--- src/rtl/trng_pkg.sv ---
// Shared widths and helpers for the TRNG word path (bit collector, word reader, PS bridge).
package trng_pkg;

  localparam int WORD_W = 64;
  localparam int BEAT_W = 32;

  typedef enum logic {
    HALF_LOW  = 1'b0,
    HALF_HIGH = 1'b1
  } half_e;

  // Select the low or high 32-bit beat of a 64-bit word.
  function automatic logic [BEAT_W-1:0] beat_sel(input logic [WORD_W-1:0] word, input logic hi);
    logic [BEAT_W-1:0] beat;
    if (hi) begin
      beat = word[WORD_W-1:BEAT_W];
    end else begin
      beat = word[BEAT_W-1:0];
    end
    return beat;
  endfunction

endpackage

--- src/rtl/trng_word_fifo.sv ---
// Synchronous word FIFO with combinational head read; the caller guarantees push/pop legality.
module trng_word_fifo
  import trng_pkg::*;
#(
  parameter int DEPTH = 4
) (
  input  logic                     clk,
  input  logic                     rst,
  input  logic                     push,
  input  logic [WORD_W-1:0]        push_data,
  input  logic                     pop,
  output logic [WORD_W-1:0]        head,
  output logic [$clog2(DEPTH):0]   level
);

  localparam int PTR_W = $clog2(DEPTH);

  logic [WORD_W-1:0] mem_r [DEPTH];
  logic [PTR_W-1:0]  wr_ptr_r;
  logic [PTR_W-1:0]  rd_ptr_r;
  logic [PTR_W:0]    level_r;

  // Pointer and occupancy bookkeeping; pointers wrap naturally at power-of-2 depth.
  always_ff @(posedge clk) begin
    if (!rst) begin
      wr_ptr_r <= {PTR_W{1'b0}};
      rd_ptr_r <= {PTR_W{1'b0}};
      level_r  <= {(PTR_W+1){1'b0}};
    end else begin
      if (push) begin
        wr_ptr_r <= wr_ptr_r + PTR_W'(1);
      end
      if (pop) begin
        rd_ptr_r <= rd_ptr_r + PTR_W'(1);
      end
      case ({push, pop})
        2'b10:   level_r <= level_r + (PTR_W+1)'(1);
        2'b01:   level_r <= level_r - (PTR_W+1)'(1);
        default: level_r <= level_r;
      endcase
    end
  end

  // Storage array write; contents need no reset because level gates visibility.
  always_ff @(posedge clk) begin
    if (push) begin
      mem_r[wr_ptr_r] <= push_data;
    end
  end

  assign head  = mem_r[rd_ptr_r];
  assign level = level_r;

endmodule

--- src/rtl/trng_word_reader.sv ---
// TRNG word reader: buffers 64-bit words, drains them as low/high 32-bit beats, counts drops.
module trng_word_reader
  import trng_pkg::*;
#(
  parameter int DEPTH = 4,
  parameter int CNT_W = 16
) (
  input  logic                   clk,
  input  logic                   rst,
  input  logic [WORD_W-1:0]      in_data,
  input  logic                   in_valid,
  output logic [BEAT_W-1:0]      m_data,
  output logic                   m_valid,
  input  logic                   m_ready,
  output logic                   m_last,
  output logic [$clog2(DEPTH):0] level,
  output logic                   overflow,
  output logic [CNT_W-1:0]       drop_count,
  input  logic                   clr_stat
);

  localparam int LVL_W = $clog2(DEPTH) + 1;

  half_e               half_r;
  logic                overflow_r;
  logic [CNT_W-1:0]    drop_count_r;
  logic [WORD_W-1:0]   head_s;
  logic [LVL_W-1:0]    level_s;
  logic                valid_s;
  logic                accept_s;
  logic                pop_s;
  logic                push_s;
  logic                drop_s;

  trng_word_fifo #(.DEPTH(DEPTH)) u_fifo (
    .clk       (clk),
    .rst       (rst),
    .push      (push_s),
    .push_data (in_data),
    .pop       (pop_s),
    .head      (head_s),
    .level     (level_s)
  );

  // A full FIFO still takes a word when the high beat leaves in the same cycle.
  always_comb begin
    valid_s  = (level_s != {LVL_W{1'b0}});
    accept_s = valid_s & m_ready;
    pop_s    = accept_s & (half_r == HALF_HIGH);
    push_s   = in_valid & ((level_s < LVL_W'(DEPTH)) | pop_s);
    drop_s   = in_valid & ~push_s;
  end

  // Beat select FSM: low beat first, flips on every accepted beat.
  always_ff @(posedge clk) begin
    if (!rst) begin
      half_r <= HALF_LOW;
    end else if (accept_s) begin
      case (half_r)
        HALF_LOW:  half_r <= HALF_HIGH;
        HALF_HIGH: half_r <= HALF_LOW;
        default:   half_r <= HALF_LOW;
      endcase
    end
  end

  // Drop statistics; a drop coinciding with clr_stat leaves a count of one.
  always_ff @(posedge clk) begin
    if (!rst) begin
      overflow_r   <= 1'b0;
      drop_count_r <= {CNT_W{1'b0}};
    end else if (drop_s) begin
      overflow_r <= 1'b1;
      if (clr_stat) begin
        drop_count_r <= CNT_W'(1);
      end else if (drop_count_r != {CNT_W{1'b1}}) begin
        drop_count_r <= drop_count_r + CNT_W'(1);
      end
    end else if (clr_stat) begin
      overflow_r   <= 1'b0;
      drop_count_r <= {CNT_W{1'b0}};
    end
  end

  assign m_valid    = valid_s;
  assign m_data     = beat_sel(head_s, half_r == HALF_HIGH);
  assign m_last     = valid_s & (half_r == HALF_HIGH);
  assign level      = level_s;
  assign overflow   = overflow_r;
  assign drop_count = drop_count_r;

endmodule

--- config.mk ---
export PLATFORM = ihp-sg13g2
export DESIGN_NAME = trng_word_reader
export DESIGN_NICKNAME = d
export VERILOG_FILES = /design/src/rtl/trng_pkg.sv /design/src/rtl/trng_word_fifo.sv /design/src/rtl/trng_word_reader.sv
export SDC_FILE = /design/constraint.sdc
export NUM_CORES = 1
export LEC_CHECK = 0
export BUFFER_PORTS_ARGS = -buffer_cell sg13g2_buf_2
export CORE_ASPECT_RATIO = 1.2
export CORE_MARGIN = 18
export CORE_UTILIZATION = 40
export CTS_CLUSTER_SIZE = 7
export DETAILED_ROUTE_END_ITERATION = 10
export PLACE_DENSITY = 0.66
export SYNTH_ARGS = -nofsm -noshare
export SYNTH_HDL_FRONTEND = slang
export SYNTH_SLANG_ARGS = --single-unit
--- constraint.sdc ---
create_clock -name clk -period 1.5 [get_ports clk]
set_input_delay 0.15 -clock clk [delete_from_list [all_inputs] [get_ports clk]]
set_output_delay 0.15 -clock clk [all_outputs]
set_load 0.01 [all_outputs]
After elaboration in Yosys (flattened, before gate mapping)
Memories as Yosys holds them, arrays and structs flattened. A register that Yosys moved wholly into a read port is not among the register bits. Index checks and enable logic that the tools add are counted.

Flip-flop bits (word level): 25. Bits in writable memories: 256. Input port bits: 69. Output and inout bits: 54. Word-level logic and storage cells: 42. Memories kept: 1.

$add $sub $neg: 5. Magnitude comparators: 1. Equal/unequal tests: 3. Mux-type cells: 13. Bitwise gates (word level): 8. Reduce and logical (&&, ||, !) cells: 5.

Memory list: u_fifo.mem_r (depth 4, bits a word 64, read ports 1, clocked after Yosys merged registers in 1, wr ports 1, line trng_word_fifo.sv:18) `logic [WORD_W-1:0] mem_r [DEPTH];`.

Operators with widths (count): 2-to-1 mux 16 bit (4); 2-to-1 mux 32 bit (1); adder 16 x 1 -> 16 bit, second input constant (1); != test 16 bit, second input constant (1); one-hot mux 3 bit (2 select lines) (1); nonzero test 2 bit (3); AND 1 bit (5); adder 2 x 1 -> 2 bit, second input constant (2); 2-to-1 mux 1 bit (4); 2-to-1 mux 2 bit (2); adder 3 x 1 -> 3 bit, second input constant (1); less-than comparator 3 bit, second input constant (1); nonzero test 3 bit (1); subtractor 3 x 1 -> 3 bit, second input constant (1); equality test 2 x 1 -> 1 bit, second input constant (1); equality test 2 bit, second input constant (1); inverter 1 bit (2); one-hot mux 1 bit (2 select lines) (1); AND reduction 2 bit (1); OR 1 bit (1).

Longest topological paths before layout
Gate-level depths: netlist (run 1).

Depth in word-level cells: 9. Gate-level depth with buffers: 8. Depth with buffers taken out: 4.

Modules after synthesis
Synthesis (run 1) repeated with hierarchy kept, for this count alone.

Cells, all modules: 811. Area total of the unflattened synthesis: 24298.4 sq um.

Modules (own cells, without submodules): trng_word_fifo (times used 1, cells an instance 662, area an instance 21892.5 sq um, seq. area each 12982.0 sq um); trng_word_reader (times used 1, cells an instance 149, area an instance 2405.9 sq um, seq. area each 881.8 sq um).

Worst setup path after synthesis (run 1)
No wires, ideal clock.

Kind: register -> output. From: register half_r. To: output m_data[10]. Arrival time: 1028 ps. Required time: 1350 ps. Path slack: 322 ps. Cell stages (with the launch flop): 5. Path buffers: 2. Cells stage by stage: dfrbpq_1 > buf_8 > buf_1 > mux4_1 > mux2_1.

Longest elaborated chain between the ends: 1.

RTL lines: from (decl) (line trng_word_reader.sv:24) `half_e half_r;`; from (signal assigned) (line trng_word_reader.sv:57) `half_r <= HALF_LOW;`; from (signal assigned) (line trng_word_reader.sv:60) `HALF_LOW: half_r <= HALF_HIGH;`; from (signal assigned) (line trng_word_reader.sv:61) `HALF_HIGH: half_r <= HALF_LOW;`; 2-to-1 mux 32 bit (line trng_pkg.sv:15) `if (hi) begin`; to (decl) (line trng_word_reader.sv:12) `output logic [BEAT_W-1:0] m_data,`.

Every way passes these cells.

Worst setup path in the final report (run 1)
From: register half_r. To: output m_data[6].

The elaborated chain is that of the path after synthesis.

==> results of run 1 <==
==> metrics by stage <==
stage          hold slack (ps)  area [um2]  setup TNS [ps]  total power (W)
3_5_place_dp               309       26800               0           0.0172
4_1_cts                   8.79       29400           -1.31           0.0247
5_1_grt                  0.703       29600            -574           0.0255
2_1_floorplan              237       25800               0           0.0163
6_report                  47.1       29600               0           0.0246
3_3_place_gp               302       26800               0           0.0171
==> power by group through the flow <==
stage | registers (W) | clock network, W | logic, W
after detailed placement | 0.0141 | 0 | 0.00314
after CTS | 0.0140 | 0.00754 | 0.00322
after global routing | 0.0141 | 0.00783 | 0.00351
after floorplan | 0.0137 | 0 | 0.00254
final | 0.0139 | 0.00745 | 0.00322
after global placement | 0.0140 | 0 | 0.00308
==> cells by family (layout without fill, tap and decap cells) <==
kind of cell              Yosys count  in the layout  synth area share (%)
muxes                             358            358                  32.7
AOI/OAI and AO/OA                  30             30                  1.26
and+or+nand+nor                    86             86                  3.56
DFF                               283            283                  58.4
buffers and inverters              73            282                  3.78
xor gates and xnor gates            4              4                 0.245
other                               1            283                0.0306
==> synth_stat cells <==
cell type	instances
buf_4	20
xnor2_1	2
nor4_1	2
nor4_2	2
mux2_1	294
buf_8	14
nand2_1	4
nor3_1	6
nand2b_1	2
nor3_2	1
or4_1	1
mux4_1	64
nand3_1	13
or3_1	3
xor2_1	2
and2_1	12
nand2_2	1
a21oi_2	1
nand3b_1	2
and4_1	3
or2_1	1
a21oi_1	13
o21ai_1	12
and3_1	4
dfrbpq_1	283
nor2_1	18
a221oi_1	4
nand4_1	7
buf_2	8
tiehi	1
nor2b_1	4
buf_1	20
inv_1	11
==> flip-flops by register name, indices dropped and copies added, names as in the netlist, named ones only <==
register,flops
u_fifo.mem_r,256
drop_count,16
u_fifo.level,3
u_fifo.rd_ptr_r,2
u_fifo.wr_ptr_r,2
half_r,1
overflow,1
==> routing by layer <==
layer | share of wire [%] | GRT usage [%]
Metal5 | 0 | 0
Metal4 | 0.24 | 0
Metal3 | 46 | 11.3
Metal2 | 54 | 15.9
==> worst max-delay path, delay by kind of cell, from the launching register on <==
family   cells  cell delay (ps)
mux          2              410
buf+inv      3              360
flops        1              200
==> final cells by class <==
cell class | instances | area, um2 | share of cell area [%]
Clock buffer | 57 | 2390 | 8.08
Clock inverter | 1 | 10.9 | 0.0368
Inverter | 11 | 59.9 | 0.202
Multi-Input combinational cell | 478 | 8980 | 30.3
Sequential cell | 283 | 13900 | 46.9
Tie cell | 283 | 2050 | 6.94
Timing Repair Buffer | 213 | 2230 | 7.54
==> worst min-delay path by stage <==
stage,depth (start not counted),to,start,slack (ps)
finish,2,u_fifo.mem_r[3][21]$_DFFE_PP_,in_data[21],50
global route,2,u_fifo.mem_r[3][39]$_DFFE_PP_,in_data[39],0.7
CTS,2,u_fifo.mem_r[1][48]$_DFFE_PP_,in_data[48],9
detailed placement,1,u_fifo.mem_r[0][20]$_DFFE_PP_,u_fifo.mem_r[0][20]$_DFFE_PP_,310
global placement,2,overflow$_SDFFE_PN0P_,overflow$_SDFFE_PN0P_,300
floorplan,2,drop_count[0]$_SDFFE_PN0P_,rst,240
==> timing repair <==
item / 4_1_cts / 5_1_grt
resized for setup: 23 / 18
endpoints found under the hold margin: 1 / 1
endpoints found under the setup margin: 31 / 32
hold buffers: 1 / 1
setup buffers: 0 / 2
==> flow_summary_export.csv, run 1 <==
group,metric,value,unit
power_and_ir_drop,leakagePower,2050,nW
grt,grt_overflow,0,
detailed_routing,viasPerCell,5.65,
setup_path,start_kind,"flop",
logic_synthesis,syn_inst,835,
job,drv_cap,0,
sta,min_period_over_period,96.3,%
clocking,tritoncts,"built",
detailed_routing,dr.pass1.iters,4,
power_and_ir_drop,power.density,832,nW/um2
run_status,status,"finished, final reports clean",
sta,finalHoldViolCount,0,
detailed_routing,ant_nets,0,
clocking,clkLatencyLatePin,320,ps
finish,final_common_cell,"mux2_1",
clocking,clock-root-buffer,"buf_8",
sta,fin_skew,6.86,ps
finish,instances_no_fill,1326,
die,die_w,258,um
finish,final_util,50.4,%
grt,grt_pass1_vias,8636,
logic_synthesis,netlist_area,23700,um2
setup_path,cp_max_fo,8,
logic_synthesis,ys_types,33,
place,pre_cts_ws,148,ps
clocking,clkSinkCount,283,
setup_path,crit_path_end_kind,"output pin",
clocking,cts_buffers,50,
clocking,cts_max_level,3,
setup_path,slowest_stage,"mux4_1",
grt,grt_antenna_before_repair,0,
detailed_routing,vias,7487,
sta,rsz0062_at_grt,"yes",
setup_path,crit_chain,"buf_8 -> buf_4 -> mux4_1 -> mux2_1 -> buf_2",
finish,nets,1389,
sta,drv_fanout,0,
die,die_h,303,um
logic_synthesis,yosysWarnings,1,
sta,tightest_slew,307,ps
finish,layout-drive-gt1-share,18.0,%
sta,maxSlewHeadroom,87.7,%
logic_synthesis,synth_area_leaders,"dfrbpq_1, mux2_1, mux4_1",
finish,filler_cell_count,3109,
die,start_util,40.5,%
die,core,58700,um2
place,io_buffer_count,122,
setup_path,crit_path_start,"half_r$_SDFFE_PN0P_",
detailed_routing,wirelength,39900,um
setup_path,crit_type,"reg2out",
clocking,clk_pin_slew,30,ps
die,tapCellCount,0,
detailed_routing,drc,0,
detailed_routing,drtIter0Drc,204,
place,dp.cells,1264,
finish,synthToLayoutAreaGrowth,24.6,%
sta,slew_violations,0,
power_and_ir_drop,clkPwrFrac,30.3,%
power_and_ir_drop,p_switching,0.00415,W
detailed_routing,wl_metal2,21600,um
place,place_hpwl,29800,um
logic_synthesis,seq_area_frac_synth,58.4,%
detailed_routing,wl_per_cell,30.1,um
logic_synthesis,yosys.area.top_type,"dfrbpq_1",
power_and_ir_drop,pwr-share-seq,56.7,%
power_and_ir_drop,p_sw_share,16.8,%
sta,fin_crit,1440,ps
setup_path,ff2ff_setup_slack,170,ps
power_and_ir_drop,ir_drop,0.0214,V
finish,num_antenna_cells,0,
die,die-area,78300,um2
setup_path,r2r-start,"half_r$_SDFFE_PN0P_",
detailed_routing,route.metal3.wl,18200,um
die,num_rows,70,
sta,timing.fmax,693,MHz
power_and_ir_drop,p_comb_share,13.1,%
sta,setup_slack,56.1,ps
grt,grt_max_degree,9,
setup_path,reg2reg_to,"u_fifo.mem_r[1][4]$_DFFE_PP_",
setup_path,crit_end,"m_data[6]",
logic_synthesis,yosys_register_bits,283,
die,boundaryPins,123,
grt,grt_usage,6.73,%
setup_path,r2r_cells,7,
grt,grt_pass1_wl,61800,um
min_path,hold_class,"in2reg",
setup_path,crit_arrival,1290,ps
logic_synthesis,syn_area_per_cell,28.4,um2
logic_synthesis,synth_top_area_share,58.4,%
detailed_routing,wl_metal4,94,um
setup_path,slowest_delay,270,ps
clocking,clock_path_buffers,3,
sta,setup_viol,0,
power_and_ir_drop,p_int,0.0205,W
finish,final_cell_mix,"mux2_1, tiehi, dfrbpq_1",
setup_path,cp.required,1350,ps
place,routabilityCongestion,0.507,
Note: power is estimated with default switching activity, not from simulation.
==> inputs of run 2 (changes only) <==
--- a/config.mk
+++ b/config.mk
@@ -5,6 +5,7 @@
 export SDC_FILE = /design/constraint.sdc
 export NUM_CORES = 1
 export LEC_CHECK = 0
+export ABC_AREA = 1
 export BUFFER_PORTS_ARGS = -buffer_cell sg13g2_buf_2
 export CORE_ASPECT_RATIO = 1.2
 export CORE_MARGIN = 18
==> run 2 against run 1 <==
Synthesized cell count grew 83%; highest routed layer unchanged; critical path type unchanged; design area grew 15%; sequential share of layout area fell by 6.0 points; via count increased by 56%; final cell count up 64%; largest cell class unchanged; global-route usage grew 1.1 points; count of clock-buffer cells in the layout increased by 8; clock skew grew 1.0 ps; critical path depth rose by 3; synthesized area grew 1.9%.
==> flow_summary_export.csv, run 2 <==
group,metric,value,unit
power_and_ir_drop,ir_drop,0.0263,V
clocking,clock-root-buffer,"buf_8",
sta,maxSlewHeadroom,89.7,%
finish,synthToLayoutAreaGrowth,40.1,%
sta,finalHoldViolCount,0,
setup_path,crit_path_start,"half_r$_SDFFE_PN0P_",
sta,slew_violations,0,
detailed_routing,vias,11645,
finish,layout-drive-gt1-share,19.7,%
logic_synthesis,netlist_area,24200,um2
logic_synthesis,yosysMostFrequentCell,"o21ai_1",
clocking,clock_path_buffers,3,
sta,timing.fmax,668,MHz
setup_path,reg2reg_to,"drop_count[11]$_SDFFE_PN0P_",
place,routabilityCongestion,0.516,
grt,grt_antenna_before_repair,0,
setup_path,crit_arrival,1350,ps
setup_path,cp_max_fo,8,
die,die-area,79600,um2
logic_synthesis,yosys.area.top_type,"dfrbpq_1",
clocking,cts_max_level,3,
finish,num_antenna_cells,0,
place,place_hpwl,36400,um
clocking,clkLatencyLatePin,320,ps
die,core,60200,um2
sta,fin_skew,7.88,ps
finish,top_register,"u_fifo.mem_r",
setup_path,critPathMostFrequentCell,"buf_16",
power_and_ir_drop,leakagePower,1910,nW
logic_synthesis,synth_common_cells,"o21ai_1, dfrbpq_1, nand2_1, inv_1, nor2_1",
min_path,hold_class,"in2reg",
detailed_routing,ant_nets,0,
die,tapCellCount,0,
sta,fin_crit,1500,ps
clocking,clkSinkCount,283,
power_and_ir_drop,finalPower,0.0244,W
logic_synthesis,ys_types,24,
die,boundaryPins,123,
logic_synthesis,synthFlopType,"dfrbpq_1",
grt,grt_overflow,0,
finish,largest_reg_flops,256,
die,die_h,305,um
sta,drv_fanout,0,
finish,final_area,33900,um2
sta,tightest_slew,258,ps
setup_path,slowest_delay,220,ps
detailed_routing,wl_per_cell,22.5,um
setup_path,cp.required,1350,ps
place,placed_cell_area,29200,um2
logic_synthesis,yosys_register_bits,283,
detailed_routing,drc,0,
setup_path,crit_path_end_kind,"output pin",
finish,final_common_cell,"o21ai_1",
finish,final_cell_mix,"o21ai_1, tiehi, dfrbpq_1",
finish,final_util,56.4,%
clocking,tritoncts,"built",
logic_synthesis,seq_area_frac_synth,57.3,%
finish,nets,2235,
sta,holdWs,40.8,ps
clocking,clk_pin_slew,30,ps
die,start_util,40.2,%
power_and_ir_drop,power.density,721,nW/um2
setup_path,start_kind,"flop",
sta,rsz0062_at_grt,"yes",
setup_path,crit_end,"m_data[30]",
die,num_rows,71,
detailed_routing,dr.pass1.iters,4,
logic_synthesis,yosysWarnings,1,
sta,min_period_over_period,99.7,%
logic_synthesis,synth_area_leaders,"dfrbpq_1, o21ai_1, nand2_1",
setup_path,crit_chain,"inv_4 -> buf_16 -> buf_16 -> buf_16 -> o21ai_1 -> o21ai_1 -> mux2_1 -> buf_2",
die,die_w,261,um
detailed_routing,viasPerCell,5.34,
logic_synthesis,syn_inst,1532,
setup_path,slowest_stage,"dfrbpq_2",
setup_path,r2r_cells,11,
grt,grt_max_degree,9,
detailed_routing,wirelength,49100,um
run_status,status,"finished, final reports clean",
finish,filler_cell_count,3190,
grt,grt_pass1_vias,11740,
job,drv_cap,0,
clocking,cts_buffers,50,
setup_path,ff2ff_setup_slack,70,ps
detailed_routing,drtIter0Drc,597,
place,io_buffer_count,122,
sta,setup_viol,0,
setup_path,r2r-start,"drop_count[1]$_SDFFE_PN0P_",
grt,grt_usage,7.84,%
grt,grt_pass1_wl,75400,um
setup_path,crit_type,"reg2out",
logic_synthesis,syn_area_per_cell,15.8,um2
logic_synthesis,synth_top_area_share,57.3,%
## run 2: cell count changes after synthesis, moves of 64 or more
cell | before | now
mux4_1 | 64 | 0
nand2_1 | 4 | 252
mux2_1 | 294 | 32
a21oi_1 | 13 | 108
inv_1 | 11 | 157
buf_1 | 20 | 102
o21ai_1 | 12 | 418
nor2_1 | 18 | 117
## run 2: metrics by stage
step | setup TNS [ps] | instances | setup WS (ps)
after floorplan | -99.8 | 1814 | -10.9
after global placement | -501 | 2062 | -73.8
after detailed placement | -577 | 2062 | -67.7
after CTS | -217 | 2162 | -33.2
after global routing | -2220 | 2180 | -122
final | 0 | 2180 | 3.93
## run 2: final cells by class
type,instances,area [um2],area share (%)
clock buffer,65,2450,7.22
clock inverter,1,10.9,0.0321
inverter,157,869,2.56
multi-input combinational,984,8890,26.2
sequential,283,13900,40.9
tie,283,2050,6.06
timing repair buffer,407,5760,17.0
## run 2: worst min path at each step
stage | startpoint | to | slack, ps | depth (start not counted)
after floorplan | rst | half_r$_SDFFE_PN0P_ | 240 | 2
after global placement | u_fifo.mem_r[2][15]$_DFFE_PP_ | u_fifo.mem_r[2][15]$_DFFE_PP_ | 280 | 2
after detailed placement | u_fifo.mem_r[2][24]$_DFFE_PP_ | u_fifo.mem_r[2][24]$_DFFE_PP_ | 280 | 2
after CTS | in_data[6] | u_fifo.mem_r[3][6]$_DFFE_PP_ | 8 | 3
after global routing | m_ready | half_r$_SDFFE_PN0P_ | 6 | 3
final | m_ready | half_r$_SDFFE_PN0P_ | 40 | 3
## run 2: timing repair
action / 4_1_cts / 5_1_grt
pin swaps: 8 / 28
setup buffers: 3 / 17
setup endpoints to repair: 33 / 224
hold endpoints to repair: 33 / 2
hold buffers: 31 / 2
gates resized for setup: 121 / 117
## run 2: per-layer routing
metal   global-route usage, %  wire [um]  up-vias
Metal4                 0.0272        908        0
Metal5                      0          0        -
Metal2                   20.0      27600     5217
Metal1                      -          -     6272
Metal3                   12.2      20600      156
## run 2: logic make-up after synthesis
logic type      Yosys count  share of synthesized area, %
xor+xnor                  1                        0.0600
flops                   283                          57.3
other cells               1                        0.0300
buf+inv                 264                          6.84
simple gates            413                          12.9
mux                      32                          2.40
compound gates          538                          20.4
## run 2: where the power goes
part / total [W] / switching, W / internal (W)
Sequential: 0.0135 / 0.000651 / 0.0128
Combinational: 0.00339 / 0.00173 / 0.00165
Clock: 0.00755 / 0.00243 / 0.00512
## run 2: worst max-delay path, delay by kind of cell, from the launching register on
kind / cells / cell delay, ps
AO/OA/AOI/OAI: 2 / 220
multiplexers: 1 / 170
buffers and inverters: 5 / 400
flip-flops: 1 / 220
==> inputs of run 3 (changes only) <==
--- a/config.mk
+++ b/config.mk
@@ -6,7 +6,7 @@
 export NUM_CORES = 1
 export LEC_CHECK = 0
 export ABC_AREA = 1
-export BUFFER_PORTS_ARGS = -buffer_cell sg13g2_buf_2
+export BUFFER_PORTS_ARGS = -buffer_cell sg13g2_buf_1
 export CORE_ASPECT_RATIO = 1.2
 export CORE_MARGIN = 18
 export CORE_UTILIZATION = 40
==> run 3 against run 2 <==
The run now ends with setup timing unresolved; global-route usage fell by 0.14 points; critical endpoint is now drop_count[8]$_SDFFE_PN0P_; clock power fell by 0.5%; flip-flop and latch count unchanged; critical path type is now reg2reg; hold slack worse by 9.6 ps; sequential share of layout area grew 0.78 points; via count fell by 1.5%; power fell by 0.70%; register-to-register slack lost 140 ps; maximum frequency decreased by 4.6%; count of clock-buffer cells in the layout fell by 2.
==> flow_summary_export.csv, run 3 (synthesis gave the netlist of run 2 again) <==
group,metric,value,unit
place,dp.cells,2065,
clocking,clk_pin_slew,30,ps
sta,setup_viol,15,
min_path,hold_depth,3,
clocking,clock_path_buffers,3,
sta,min_period_over_period,105,%
sta,fin_skew,10.6,ps
min_path,hold_start,"rst",
finish,instances_no_fill,2172,
detailed_routing,wl_per_cell,21.8,um
sta,timing.fmax,637,MHz
die,boundaryPins,123,
power_and_ir_drop,finalPower,0.0243,W
place,routabilityCongestion,0.521,
min_path,worstHoldEndpoint,"u_fifo.level[1]$_SDFFE_PN0P_",
clocking,cts_buffers,50,
detailed_routing,drtIter0Drc,638,
detailed_routing,viasPerCell,5.28,
grt,grt_antenna_before_repair,0,
die,die_w,261,um
clocking,clkLatencyLatePin,330,ps
run_status,violations,"setup timing",
die,start_util,40.2,%
grt,grt_busiest_layer,"Metal2",
finish,largest_reg_flops,256,
die,num_rows,71,
setup_path,ff2ff_setup_slack,-70,ps
clocking,clkSinkCount,283,
die,tapCellCount,0,
finish,filler_cell_count,3255,
finish,num_antenna_cells,0,
power_and_ir_drop,power.density,729,nW/um2
clocking,clock-root-buffer,"buf_8",
run_status,status,"complete, but fails checks",
finish,nets,2229,
finish,final_cell_mix,"o21ai_1, tiehi, dfrbpq_1",
finish,top_register,"u_fifo.mem_r",
sta,setup_slack,-68.7,ps
grt,use_metal4,0.0543,%
grt,metal3_usage,12.0,%
finish,synthToLayoutAreaGrowth,37.5,%
setup_path,crit_arrival,1760,ps
setup_path,r2r_cells,12,
setup_path,start_kind,"flop",
grt,grt_usage,7.70,%
sta,rsz0062_at_grt,"yes",
setup_path,crit_type,"reg2reg",
detailed_routing,wirelength,47300,um
min_path,hold_class,"in2reg",
die,die_h,305,um
setup_path,cp.required,1690,ps
job,drv_cap,0,
power_and_ir_drop,ir_drop,0.0102,V
grt,grt_util_metal2,19.6,%
sta,tightest_slew,323,ps
sta,drv_fanout,0,
sta,slew_violations,0,
sta,fin_crit,1570,ps
grt,grt_pass1_vias,11617,
detailed_routing,ant_nets,0,
setup_path,crit_path_end_kind,"flop",
clocking,tritoncts,"built",
grt,grt_pass1_wl,74500,um
setup_path,reg2reg_to,"drop_count[8]$_SDFFE_PN0P_",
die,core,60200,um2
place,place_hpwl,36000,um
sta,finalHoldViolCount,0,
detailed_routing,vias,11476,
detailed_routing,dr.pass1.iters,4,
setup_path,cp_max_fo,8,
finish,final_common_cell,"o21ai_1",
finish,layout-drive-gt1-share,14.8,%
place,io_buffer_count,122,
grt,grt_overflow,0,
sta,maxSlewHeadroom,87.1,%
power_and_ir_drop,leakagePower,1920,nW
detailed_routing,drc,0,
die,die-area,79600,um2
grt,grt_max_degree,9,
setup_path,r2r-start,"drop_count[1]$_SDFFE_PN0P_",
clocking,cts_max_level,3,
==> run 3: cell count changes in the layout (fill, tap and decap cells not counted), sizes merged <==
cell	before	now
buf	439	433
dlygate4sd3	33	31
==> run 3: how the worst max path moves through the flow <==
stage,from,end,slack [ps],cells past startpoint
after floorplan,drop_count[1]$_SDFFE_PN0P_,drop_count[10]$_SDFFE_PN0P_,-10,11
after global placement,drop_count[3]$_SDFFE_PN0P_,drop_count[9]$_SDFFE_PN0P_,7,12
after detailed placement,drop_count[3]$_SDFFE_PN0P_,drop_count[8]$_SDFFE_PN0P_,-8,12
after CTS,half_r$_SDFFE_PN0P_,m_data[8],-30,9
after global routing,drop_count[1]$_SDFFE_PN0P_,drop_count[6]$_SDFFE_PN0P_,-200,12
final,drop_count[1]$_SDFFE_PN0P_,drop_count[8]$_SDFFE_PN0P_,-70,12
==> run 3: critical path: stages, from the launching register on <==
cell      delay [ps]
dfrbpq_2         190
nand2_2           60
nor3_2           100
nand4_1          130
buf_2            120
nor3_2            90
nand4_1          160
nor3_2           140
nand3_1          120
nand2_2          100
buf_8            110
nand2_2           50
a21oi_2           60
==> run 3: final cells by class <==
| cell class | count | area [um2] | share of cell area (%) |
|---|---|---|---|
| flip-flops and latches | 283 | 13900 | 41.7 |
| clock inverters | 1 | 10.9 | 0.0327 |
| inverters | 157 | 864 | 2.60 |
| repair buffers | 401 | 5200 | 15.6 |
| tie cells | 283 | 2050 | 6.17 |
| clock buffers | 63 | 2430 | 7.31 |
| multi-input cells | 984 | 8840 | 26.6 |
==> run 3: metrics by stage <==
step / cell area (um2) / worst slack (ps) / hold slack [ps] / TNS [ps] / util, %
after floorplan: 26200 / -10.9 / 236 / -99.8 / -
after global placement: 29000 / 7.01 / 275 / 0 / 48.1
after detailed placement: 29000 / -8.42 / 281 / -10.3 / 48.1
after CTS: 32700 / -26.6 / 1.43 / -180 / 54.4
after global routing: 33300 / -195 / 2.34 / -5210 / 55.3
final: 33300 / -68.7 / 31.2 / -745 / 55.3
==> run 3: timing repair <==
| action | 4_1_cts | 5_1_grt |
|---|---|---|
| pin swaps | 8 | 14 |
| hold buffers | 29 | 2 |
| endpoints found under the hold margin | 29 | 2 |
| gates resized for setup | 139 | 83 |
| setup endpoints to repair | 43 | 266 |
| setup buffers | 5 | 7 |
==> run 3: per-layer routing <==
layer | vias up | routed length (um)
Metal1 | 6260 | -
Metal2 | 5071 | 26500
Metal3 | 145 | 20000
Metal4 | 0 | 888
Metal5 | - | 0
==> run 3: power by group <==
group          total, W  switching, W  internal [W]
Sequential       0.0135      0.000630        0.0128
Clock           0.00751       0.00240       0.00511
Combinational   0.00328       0.00170       0.00158
